[config.mk]
export PLATFORM = ihp-sg13g2
export DESIGN_NAME = req_capture4
export DESIGN_NICKNAME = d
export VERILOG_FILES = /design/src/rtl/req_capture_pkg.sv /design/src/rtl/edge_detect4.sv /design/src/rtl/req_capture4.sv
export SDC_FILE = /design/constraint.sdc
export NUM_CORES = 1
export LEC_CHECK = 0
export BUFFER_PORTS_ARGS = -buffer_cell sg13g2_buf_2
export CAP_MARGIN = 20
export CORE_AREA = 25 25 88 91
export DETAILED_ROUTE_END_ITERATION = 7
export DIE_AREA = 0 0 113 116
export PLACE_DENSITY = 0.66
export SYNTH_ARGS = -nofsm -noshare
export SYNTH_HDL_FRONTEND = slang
export SYNTH_HIERARCHICAL = 1
export SYNTH_SLANG_ARGS = --single-unit
[constraint.sdc]
create_clock -name clk -period 1.95 [get_ports clk]
set_clock_uncertainty 0.2 [all_clocks]
set_input_delay 0.0975 -clock clk [delete_from_list [all_inputs] [get_ports clk]]
set_output_delay 0.0975 -clock clk [all_outputs]
set_load 0.005 [all_outputs]
[src/rtl/req_capture_pkg.sv]
// req_capture_pkg: shared types and sizes for the request-capture stage
package req_capture_pkg;
    localparam int N_REQ = 4;
    localparam int IDX_W = 2;
    typedef enum logic {IDLE, OFFER} state_t;
endpackage

[src/rtl/edge_detect4.sv]
// edge_detect4: turns raw request lines into per-line set terms
// ports: clk; req_in raw lines; set_term one pulse per rising edge (EDGE_MODE=1) or the level itself (EDGE_MODE=0)
module edge_detect4
    import req_capture_pkg::*;
#(
    parameter bit EDGE_MODE = 1'b1
) (
    input  logic             clk,
    input  logic [N_REQ-1:0] req_in,
    output logic [N_REQ-1:0] set_term
);
    logic [N_REQ-1:0] prev_req;
    // prev_req tracks req_in through reset too, so a line held high across release is not an edge
    always_ff @(posedge clk) prev_req <= req_in;
    assign set_term = EDGE_MODE ? (req_in & ~prev_req) : req_in;
endmodule

[src/rtl/req_capture4.sv]
// req_capture4: latches requests into pending bits and offers a frozen masked snapshot under a valid/ack handshake
// ports: clk, rst (sync, active-high); req_in raw lines; mask (1 = not offered);
//        pend_out/pend_valid snapshot to encoder; ack_valid/ack_idx acknowledgement;
//        ack_err one-cycle pulse on ack of a bit not in the snapshot; overrun sticky lost-request flags, ovr_clr W1C
module req_capture4
    import req_capture_pkg::*;
#(
    parameter bit EDGE_MODE = 1'b1
) (
    input  logic             clk,
    input  logic             rst,
    input  logic [N_REQ-1:0] req_in,
    input  logic [N_REQ-1:0] mask,
    output logic [N_REQ-1:0] pend_out,
    output logic             pend_valid,
    input  logic             ack_valid,
    input  logic [IDX_W-1:0] ack_idx,
    output logic             ack_err,
    output logic [N_REQ-1:0] overrun,
    input  logic [N_REQ-1:0] ovr_clr
);
    state_t state, state_nxt;
    logic [N_REQ-1:0] pending, snap, set_term, clr, ovr_ev, offer;
    logic ack_ok, ack_bad;

    edge_detect4 #(.EDGE_MODE(EDGE_MODE)) u_edge (
        .clk     (clk),
        .req_in  (req_in),
        .set_term(set_term)
    );

    assign offer   = pending & ~mask;
    assign ack_ok  = (state == OFFER) && ack_valid && snap[ack_idx];
    assign ack_bad = (state == OFFER) && ack_valid && !snap[ack_idx];
    assign clr     = ack_ok ? (N_REQ'(1) << ack_idx) : '0;
    // a set landing on a line being cleared this cycle just keeps it pending; a held level is never a loss
    assign ovr_ev  = EDGE_MODE ? (set_term & pending & ~clr) : '0;

    always_comb begin
        state_nxt = (state == IDLE) ? (|offer ? OFFER : IDLE) : (ack_ok ? IDLE : OFFER);
    end

    always_ff @(posedge clk) begin
        if (rst) state <= IDLE;
        else     state <= state_nxt;
    end

    always_ff @(posedge clk) begin
        if (rst) begin
            pending <= '0;
            snap    <= '0;
            overrun <= '0;
            ack_err <= 1'b0;
        end else begin
            pending <= (pending & ~clr) | set_term;
            if (state == IDLE && |offer) snap <= offer;
            overrun <= (overrun & ~ovr_clr) | ovr_ev;
            ack_err <= ack_bad;
        end
    end

    assign pend_valid = (state == OFFER);
    assign pend_out   = pend_valid ? snap : '0;
endmodule

==> results of run 1 <==
power by group:
group          switching (mW)  internal, mW
clock                  0.0835        0.0540
sequential            0.00827         0.515
combinational          0.0318        0.0464
total                   0.124         0.615
tightest hold or removal path, stage by stage:
cell and delay, ns:
buf_2 0.09, mux4_1 0.12, a221oi_1 0.07
cells by family (layout without fill, tap and decap cells):
group,after synthesis,in the layout,share of synthesized area [%]
multiplexers,1,1,2.54
AO/OA/AOI/OAI,19,19,11.9
other,2,18,0.969
AND/OR/NAND/NOR,35,35,23.2
flip-flops,18,18,58.8
buffers and inverters,6,54,2.54
final timing paths:
path                            depth (start not counted)  slack (ns)               endpoint                  start
worst min-delay path                                    3        0.02  pend_valid$_SDFF_PP0_             ack_idx[0]
worst max register to register                          5        0.54   snap[2]$_SDFFE_PP0P_  pending[3]$_SDFF_PP0_
worst max-delay path                                    7        0.46   snap[2]$_SDFFE_PP0P_                mask[3]
worst min register to register                          2        0.12  overrun[3]$_SDFF_PP0_  overrun[3]$_SDFF_PP0_
through the flow:
| step | util [%] | area [um^2] | hold WS (ns) | std cells | total power, mW |
|---|---|---|---|---|---|
| after floorplan | - | 1610 | -0.0703 | 97 | 0.564 |
| after global placement | 46.1 | 1850 | -0.00540 | 123 | 0.588 |
| after detailed placement | 46.1 | 1850 | -0.00323 | 123 | 0.590 |
| after CTS | 53.6 | 2150 | 0.00941 | 145 | 0.744 |
| after global routing | 53.6 | 2150 | 0.00840 | 145 | 0.772 |
| final | 53.6 | 2150 | 0.0156 | 145 | 0.739 |
state kept, by name (all words and copies together), names as in the netlist:
| name | flops |
|---|---|
| overrun | 4 |
| pending | 4 |
| snap | 4 |
| pend_valid | 1 |
| ack_err | 1 |
| u_edge/prev_req | 4 |
routing by layer:
| metal | up-vias | track usage [%] | share of wire (%) |
|---|---|---|---|
| Metal4 | 0 | 0 | 0.47 |
| Metal2 | 307 | 9.25 | 55 |
| Metal5 | - | 0 | 0 |
| Metal1 | 398 | - | - |
| Metal3 | 4 | 5.77 | 45 |
layout make-up:
type | instances | area (um^2)
Fill cell | 240 | 1860
Timing Repair Buffer | 43 | 495
Clock inverter | 2 | 10.9
Clock buffer | 5 | 45.4
Multi-Input combinational cell | 55 | 564
Inverter | 4 | 21.8
Tie cell | 18 | 131
Sequential cell | 18 | 882
cell usage in the layout, fill, tap and decap left out:
| master | synthesis | routed |
|---|---|---|
| buf_2 | 1 | 31 |
| dfrbpq_1 | 18 | 18 |
| tiehi | 2 | 18 |
| dlygate4sd3_1 | 0 | 15 |
| a21oi_1 | 10 | 10 |
| o21ai_1 | 8 | 8 |
| nor2b_2 | 7 | 7 |
| inv_1 | 4 | 6 |
| nand2_1 | 6 | 6 |
| and2_1 | 5 | 5 |
| nand2b_1 | 5 | 5 |
| nor2b_1 | 3 | 3 |
| nand4_1 | 2 | 2 |
| nor2_1 | 2 | 2 |
| nand3_1 | 2 | 2 |
| buf_1 | 1 | 2 |
| nor4_2 | 1 | 1 |
| nand3b_1 | 1 | 1 |
| mux4_1 | 1 | 1 |
| nor3_1 | 1 | 1 |
| a221oi_1 | 1 | 1 |
==> results.py, run 1 <==
metrics = {
    "status": {
        "status": "finished, final reports clean",
    },
    "routing": {
        "wire_per_inst_um": 22.0,
        "dr_total_vias": 709,
        "drc": 0,
        "drt_wl_total_um": 3190,
        "vias_per_cell": 4.89,
        "antenna_left": 0,
        "drt-initial-drc-count": 31,
        "dr.pass1.iters": 4,
        "wl_metal3_um": 1430,
        "route.metal4.wl_um": 15,
        "wl_metal2_um": 1740,
    },
    "sta": {
        "min_period_ns": 1.49,
        "fanout_violations": 0,
        "finalSetupViolCount": 0,
        "drv_slew": 0,
        "worst_slack_ns": 0.459,
        "rsz0062_at_grt": "no",
        "slew-limit-headroom_pct": 90.1,
        "fin_setup_tns_ns": 0,
        "fmax_ghz": 0.671,
        "tightest_slew_ns": 0.249,
        "report.final.hold_viol_count": 0,
        "finalCritPeriodShare_pct": 76.4,
    },
    "layout": {
        "diodes": 0,
        "finalNetCount": 162,
        "syn_to_final_growth_pct": 43.5,
        "layout-drive-gt1-share_pct": 26.9,
    },
    "global_routing": {
        "first_global_vias": 789,
        "grt_max_degree": 9,
        "grt_overflow": 0,
        "track_usage_pct": 3.67,
        "grt_pass1_wl_um": 5090,
        "antenna_found_initial": 0,
    },
    "synth": {
        "synthDistinctLibCells": 20,
        "synth_top_area_share_pct": 58.8,
        "avgSynthCellArea_um2": 18.5,
        "synth_seq_area_share_pct": 58.8,
        "synthFlopType": "dfrbpq_1",
        "synth.area.top_cells": "dfrbpq_1, a21oi_1, nor2b_2",
        "synth_most_common_cell": "dfrbpq_1",
        "yosysWarnings": 4,
        "ys_ff_latch": 18,
        "yosysTopAreaCell": "dfrbpq_1",
        "synth_common_cells": "dfrbpq_1, a21oi_1, o21ai_1",
        "netlist_area_um2": 1500,
        "syn_inst": 81,
    },
    "setup_path": {
        "crit_path_max_fanout": 5,
        "worst_path_most_repeated_cell": "dlygate4sd3_1",
        "worstSetupPathType": "input pin to flop",
        "cpPeakStageDelay_ns": 0.37,
        "cp_slowest_cell": "dlygate4sd3_1",
        "endpoint_kind": "flop",
        "start_kind": "input pin",
        "cp.required_ns": 1.83,
        "arrival_ns": 1.37,
        "worst-path-buf-inv": 3,
        "crit_family": "buffers and inverters",
        "crit_chain": "dlygate4sd3_1, buf_2, nor2b_1, nor4_2, o21ai_1, a21oi_1, dlygate4sd3_1",
    },
    "placed_design": {
        "port_buffers": 26,
        "gp_congestion": 0.533,
        "dp_hpwl_um": 2470,
        "dp_slack_ns": 0.768,
    },
    "clock_network": {
        "cts_resized": 0,
        "hold_buffers": 15,
        "ctsHtreeMaxLevel": 2,
        "cts_tree": "done",
        "cts_setup_buffers": 0,
        "cts_root_buf": "buf_2",
        "cts_sinks": 18,
        "cts_buffer_depth": 2,
        "clk_pin_slew_ns": 0.06,
        "cts_buffers": 5,
        "clock_latency_ns": 0.19,
    },
    "pwr": {
        "vdd_drop_max_v": 0.00193,
        "leakage_nw": 127,
        "power_density_nw_per_um2": 344,
    },
    "hold_path": {
        "min_path_type": "input pin to flop",
    },
    "die": {
        "start_util_pct": 37.4,
        "dieArea_um2": 13100,
        "rows": 17,
        "tap_cells": 0,
        "die_w_um": 113,
        "fp.dieH_um": 116,
        "core_area_um2": 4010,
        "pin_count": 27,
    },
    "run": {
        "cap_violations": 0,
    },
}
Power figures use the tool's default switching activity.
==> inputs of run 2 (changes only) <==
Clock period 1.95 ns to 1.5 ns, I/O delays scaled along.
==> run 2 against run 1 <==
Net effect:
- worst hold slack improved by 0.0063 ns
- clock power rose by 26%
- sequential cell count stayed put
- sequential share of layout area barely moved
- final area about the same
- sequential power is 30% higher
- utilization is essentially flat
- largest cell class unchanged
- cell count unchanged
- die area unchanged
==> results.py, run 2 (same netlist as run 1, synthesis figures left out) <==
metrics = {
    "hold_path": {
        "whs_path_depth": 3,
        "min_path_type": "input pin to flop",
        "min_from": "ack_idx[1]",
        "whs_endpoint": "ack_err$_SDFF_PP0_",
    },
    "global_routing": {
        "grt_max_degree": 9,
        "grt_use_metal4_pct": 0,
        "metal3_usage_pct": 5.96,
        "first_global_vias": 815,
        "grt.metal2_usage_pct": 7.84,
        "grt_busiest_layer": "Metal2",
        "grt_pass1_wl_um": 4840,
        "antenna_found_initial": 0,
        "track_usage_pct": 3.41,
        "grt_overflow": 0,
    },
    "layout": {
        "layout_common_cells": "buf_2, tiehi, dfrbpq_1",
        "syn_to_final_growth_pct": 43.6,
        "num-fill-cells": 236,
        "diodes": 0,
        "layout-drive-gt1-share_pct": 27.6,
        "fin_area_um2": 2150,
        "seqCellArea_um2": 884,
        "multi_input_comb_area_um2": 564,
        "final_common_cell": "buf_2",
        "finalNetCount": 162,
        "final_core_util_pct": 53.7,
    },
    "die": {
        "rows": 17,
        "die_w_um": 113,
        "tap_cells": 0,
        "start_util_pct": 37.4,
        "pin_count": 27,
        "core_area_um2": 4010,
        "dieArea_um2": 13100,
        "fp.dieH_um": 116,
    },
    "setup_path": {
        "cp.required_ns": 1.37,
        "endpoint_kind": "flop",
        "worstSetupPathType": "input pin to flop",
        "r2r-start": "pend_valid$_SDFF_PP0_",
        "reg2reg_setup_slack_ns": 0.13,
        "start_kind": "input pin",
        "reg2regPathDepth": 5,
        "crit_start": "ack_valid",
        "crit_path_max_fanout": 3,
        "arrival_ns": 1.33,
        "regToRegEndpoint": "overrun[1]$_SDFF_PP0_",
    },
    "routing": {
        "antenna_left": 0,
        "drt-initial-drc-count": 27,
        "dr_total_vias": 735,
        "dr.pass1.iters": 4,
        "vias_per_cell": 5.07,
        "wire_per_inst_um": 19.9,
        "drt_wl_total_um": 2880,
        "drc": 0,
    },
    "clock_network": {
        "clock_latency_ns": 0.19,
        "cts_setup_buffers": 0,
        "clk_pin_slew_ns": 0.06,
        "cts_buffers": 5,
        "cts_sinks": 18,
        "cts_tree": "done",
        "cts_root_buf": "buf_2",
        "cts_buffer_depth": 2,
        "ctsHtreeMaxLevel": 2,
    },
    "sta": {
        "min_period_ns": 1.46,
        "report.final.hold_viol_count": 0,
        "finalCritPeriodShare_pct": 97.1,
        "fmax_ghz": 0.686,
        "slew-limit-headroom_pct": 89.9,
        "rsz0062_at_grt": "no",
        "fin_setup_tns_ns": 0,
        "drv_slew": 0,
        "fanout_violations": 0,
        "finalSetupViolCount": 0,
        "tightest_slew_ns": 0.254,
        "worst_slack_ns": 0.0433,
    },
    "pwr": {
        "leakage_nw": 128,
        "p_seq_share_pct": 71.3,
        "p_sw_share_pct": 16.1,
        "power_frac_comb_pct": 10.5,
        "clockPowerShare_pct": 18.2,
        "p_int_uw": 800,
        "netSwitchingPower_uw": 154,
        "power_density_nw_per_um2": 443,
        "vdd_drop_max_v": 0.00234,
    },
    "placed_design": {
        "dp_slack_ns": 0.464,
        "dp_hpwl_um": 2250,
        "placed_area_um2": 1850,
        "gp_congestion": 0.532,
        "port_buffers": 26,
    },
    "run": {
        "cap_violations": 0,
    },
    "status": {
        "status": "finished, final reports clean",
    },
}
[run 2: cell count changes in the layout (fill, tap and decap cells not counted)]
cell and change:
dfrbpq_2 +1, dfrbpq_1 -1
[run 2: per-stage QoR]
| stage | cells | hold slack [ns] | power (mW) |
|---|---|---|---|
| detailed placement | 123 | -0.0279 | 0.766 |
| global placement | 123 | -0.0281 | 0.764 |
| floorplan | 97 | -0.0928 | 0.733 |
| CTS | 145 | 0.00678 | 0.960 |
| finish | 145 | 0.0219 | 0.954 |
| global route | 145 | 0.0122 | 0.998 |
[run 2: area by class of cell]
type	instances	area share [%]
repair buffers	43	23.0
tie cells	18	6.07
inverters	4	1.01
flip-flops and latches	18	41.1
multi-input cells	55	26.2
clock buffers	5	2.11
clock inverters	2	0.506
[run 2: worst max path at each step]
| stage | endpoint | slack [ns] | cells past startpoint |
|---|---|---|---|
| after floorplan | snap[0]$_SDFFE_PP0P_ | 0.55 | 4 |
| after global placement | overrun[1]$_SDFF_PP0_ | 0.44 | 4 |
| after detailed placement | snap[2]$_SDFFE_PP0P_ | 0.46 | 4 |
| after CTS | overrun[1]$_SDFF_PP0_ | 0.07 | 7 |
| after global routing | overrun[1]$_SDFF_PP0_ | 0.02 | 7 |
| final | overrun[1]$_SDFF_PP0_ | 0.04 | 7 |
[run 2: what timing repair did]
item                                    CTS  global route
endpoints found under the setup margin    0             1
hold buffers                             15             0
resized for setup                         0             1
hold endpoints to repair                 18             0
[run 2: power groups by stage]
stage               sequential (mW)  combinational (mW)  clock [mW]
finish                        0.681              0.0998       0.174
global route                  0.681               0.111       0.206
CTS                           0.680              0.0991       0.181
detailed placement            0.690              0.0757           0
global placement              0.689              0.0749           0
floorplan                     0.686              0.0472           0
[run 2: critical path, stage by stage]
cell and delay [ns]:
dlygate4sd3_1 0.35, buf_2 0.09, and2_1 0.11, nand4_1 0.17
nand3_1 0.07, a21oi_1 0.08, dlygate4sd3_1 0.39
[run 2: per-layer routing]
metal,up-vias,wire [um]
Metal5,-,0
Metal4,0,32
Metal3,18,1430
Metal2,320,1420
Metal1,397,-
==> inputs of run 3 (changes only) <==
Settings changed: CTS_BUF_LIST set to sg13g2_buf_8, TNS_END_PERCENT set to 100.
==> run 3 against run 2 <==
Net effect:
- total power grew 22%
- first-iteration DRC count shrank 11%
- sequential power grew 0.6%
- utilization grew 1.6 points
- final area grew 3.0%
- critical path depth shrank 1
- sequential cell count is the same
- worst setup slack gained 0.030 ns
- non-clock buffer count shrank 1
- critical endpoint unchanged
- largest cell class unchanged
==> results.py, run 3 (same netlist as run 1, synthesis figures left out) <==
metrics = {
    "layout": {
        "num-fill-cells": 226,
        "layout_common_cells": "buf_2, dfrbpq_1, tiehi",
        "diodes": 0,
        "syn_to_final_growth_pct": 47.8,
        "finalNetCount": 161,
        "final_common_cell": "buf_2",
        "final_core_util_pct": 55.2,
        "layout-drive-gt1-share_pct": 27.1,
    },
    "sta": {
        "rsz0062_at_grt": "no",
        "worst_hold_slack_ns": 0.0754,
        "fmax_ghz": 0.701,
        "report.final.hold_viol_count": 0,
        "worst_slack_ns": 0.0729,
        "tightest_slew_ns": 0.254,
        "finalCritPeriodShare_pct": 95.1,
        "min_period_ns": 1.43,
        "fin_setup_tns_ns": 0,
        "slew-limit-headroom_pct": 89.9,
        "finalSetupViolCount": 0,
        "drv_slew": 0,
        "fanout_violations": 0,
    },
    "routing": {
        "dr_total_vias": 718,
        "dr.pass1.iters": 2,
        "drt_wl_total_um": 2940,
        "drt-initial-drc-count": 24,
        "wire_per_inst_um": 20.4,
        "drc": 0,
        "antenna_left": 0,
        "vias_per_cell": 4.99,
    },
    "setup_path": {
        "arrival_ns": 1.25,
        "reg2reg_setup_slack_ns": 0.12,
        "worstSetupPathType": "input pin to flop",
        "reg2regPathDepth": 5,
        "start_kind": "input pin",
        "endpoint_kind": "flop",
        "crit_path_max_fanout": 3,
        "cp.required_ns": 1.32,
        "r2r-start": "pend_valid$_SDFF_PP0_",
        "regToRegEndpoint": "overrun[1]$_SDFF_PP0_",
    },
    "clock_network": {
        "cts_buffers": 5,
        "clk_pin_slew_ns": 0.03,
        "ctsHtreeMaxLevel": 2,
        "cts_buffer_depth": 2,
        "cts_tree": "done",
        "cts_sinks": 18,
        "cts_root_buf": "buf_8",
        "clock_latency_ns": 0.14,
    },
    "die": {
        "dieArea_um2": 13100,
        "core_area_um2": 4010,
        "start_util_pct": 37.4,
        "tap_cells": 0,
        "fp.dieH_um": 116,
        "die_w_um": 113,
        "rows": 17,
        "pin_count": 27,
    },
    "global_routing": {
        "grt_overflow": 0,
        "grt_pass1_wl_um": 4930,
        "track_usage_pct": 3.48,
        "grt_max_degree": 9,
        "first_global_vias": 819,
        "antenna_found_initial": 0,
    },
    "pwr": {
        "p_int_uw": 983,
        "p_total_mw": 1.17,
        "p_seq_share_pct": 58.8,
        "leakage_nw": 128,
        "netSwitchingPower_uw": 183,
        "clockPowerShare_pct": 32.7,
        "power_density_nw_per_um2": 526,
        "p_sw_share_pct": 15.7,
        "vdd_drop_max_v": 0.00530,
        "power_frac_comb_pct": 8.5,
    },
    "run": {
        "cap_violations": 0,
    },
    "hold_path": {
        "min_path_type": "input pin to flop",
        "whs_endpoint": "ack_err$_SDFF_PP0_",
        "whs_path_depth": 3,
        "min_from": "ack_idx[1]",
    },
    "placed_design": {
        "dp_hpwl_um": 2250,
        "port_buffers": 26,
        "dp_slack_ns": 0.464,
        "gp_congestion": 0.532,
    },
    "status": {
        "status": "finished, final reports clean",
    },
}
run 3: worst max path at each step:
| stage | startpoint | endpoint | slack (ns) | depth (start not counted) |
|---|---|---|---|---|
| global route | ack_valid | overrun[1]$_SDFF_PP0_ | 0.01 | 6 |
| global placement | pend_valid$_SDFF_PP0_ | overrun[1]$_SDFF_PP0_ | 0.44 | 4 |
| CTS | ack_valid | overrun[1]$_SDFF_PP0_ | 0.01 | 7 |
| detailed placement | pending[3]$_SDFF_PP0_ | snap[2]$_SDFFE_PP0P_ | 0.46 | 4 |
| finish | ack_valid | overrun[1]$_SDFF_PP0_ | 0.07 | 6 |
| floorplan | pending[1]$_SDFF_PP0_ | snap[0]$_SDFFE_PP0P_ | 0.55 | 4 |
run 3: per-layer routing:
| layer | track usage, % | wire, um |
|---|---|---|
| Metal2 | 7.84 | 1470 |
| Metal3 | 6.22 | 1470 |
| Metal4 | 0 | 8 |
| Metal5 | 0 | 0 |
run 3: cell type report:
class	count	area [um^2]	area share (%)
Timing Repair Buffer	42	486	21.9
Tie cell	18	131	5.90
Clock buffer	5	118	5.32
Clock inverter	2	10.9	0.491
Sequential cell	18	882	39.8
Multi-Input combinational cell	55	566	25.6
Inverter	4	21.8	0.983
run 3: timing repair:
| action | CTS | global route |
|---|---|---|
| setup buffers | 0 | 0 |
| gates resized for setup | 0 | 1 |
| endpoints found under the setup margin | 0 | 1 |
| hold endpoints to repair | 17 | 0 |
| hold buffers | 15 | 0 |
run 3: worst max-delay path, cell delays in order:
cell,delay (ns)
dlygate4sd3_1,0.38
and2_2,0.13
nand4_1,0.15
nand3_1,0.07
a21oi_1,0.06
dlygate4sd3_1,0.38
run 3: power by group through the flow:
stage	Clock, mW	Combinational (mW)	Sequential, mW
final	0.381	0.0996	0.685
after global routing	0.417	0.111	0.687
after CTS	0.389	0.0991	0.685
after detailed placement	0	0.0757	0.690
after global placement	0	0.0749	0.689
after floorplan	0	0.0472	0.686
run 3: metrics by stage:
step / instance area (um^2) / instances
after floorplan: 1610 / 97
after global placement: 1850 / 123
after detailed placement: 1850 / 123
after CTS: 2220 / 145
after global routing: 2220 / 144
final: 2220 / 144
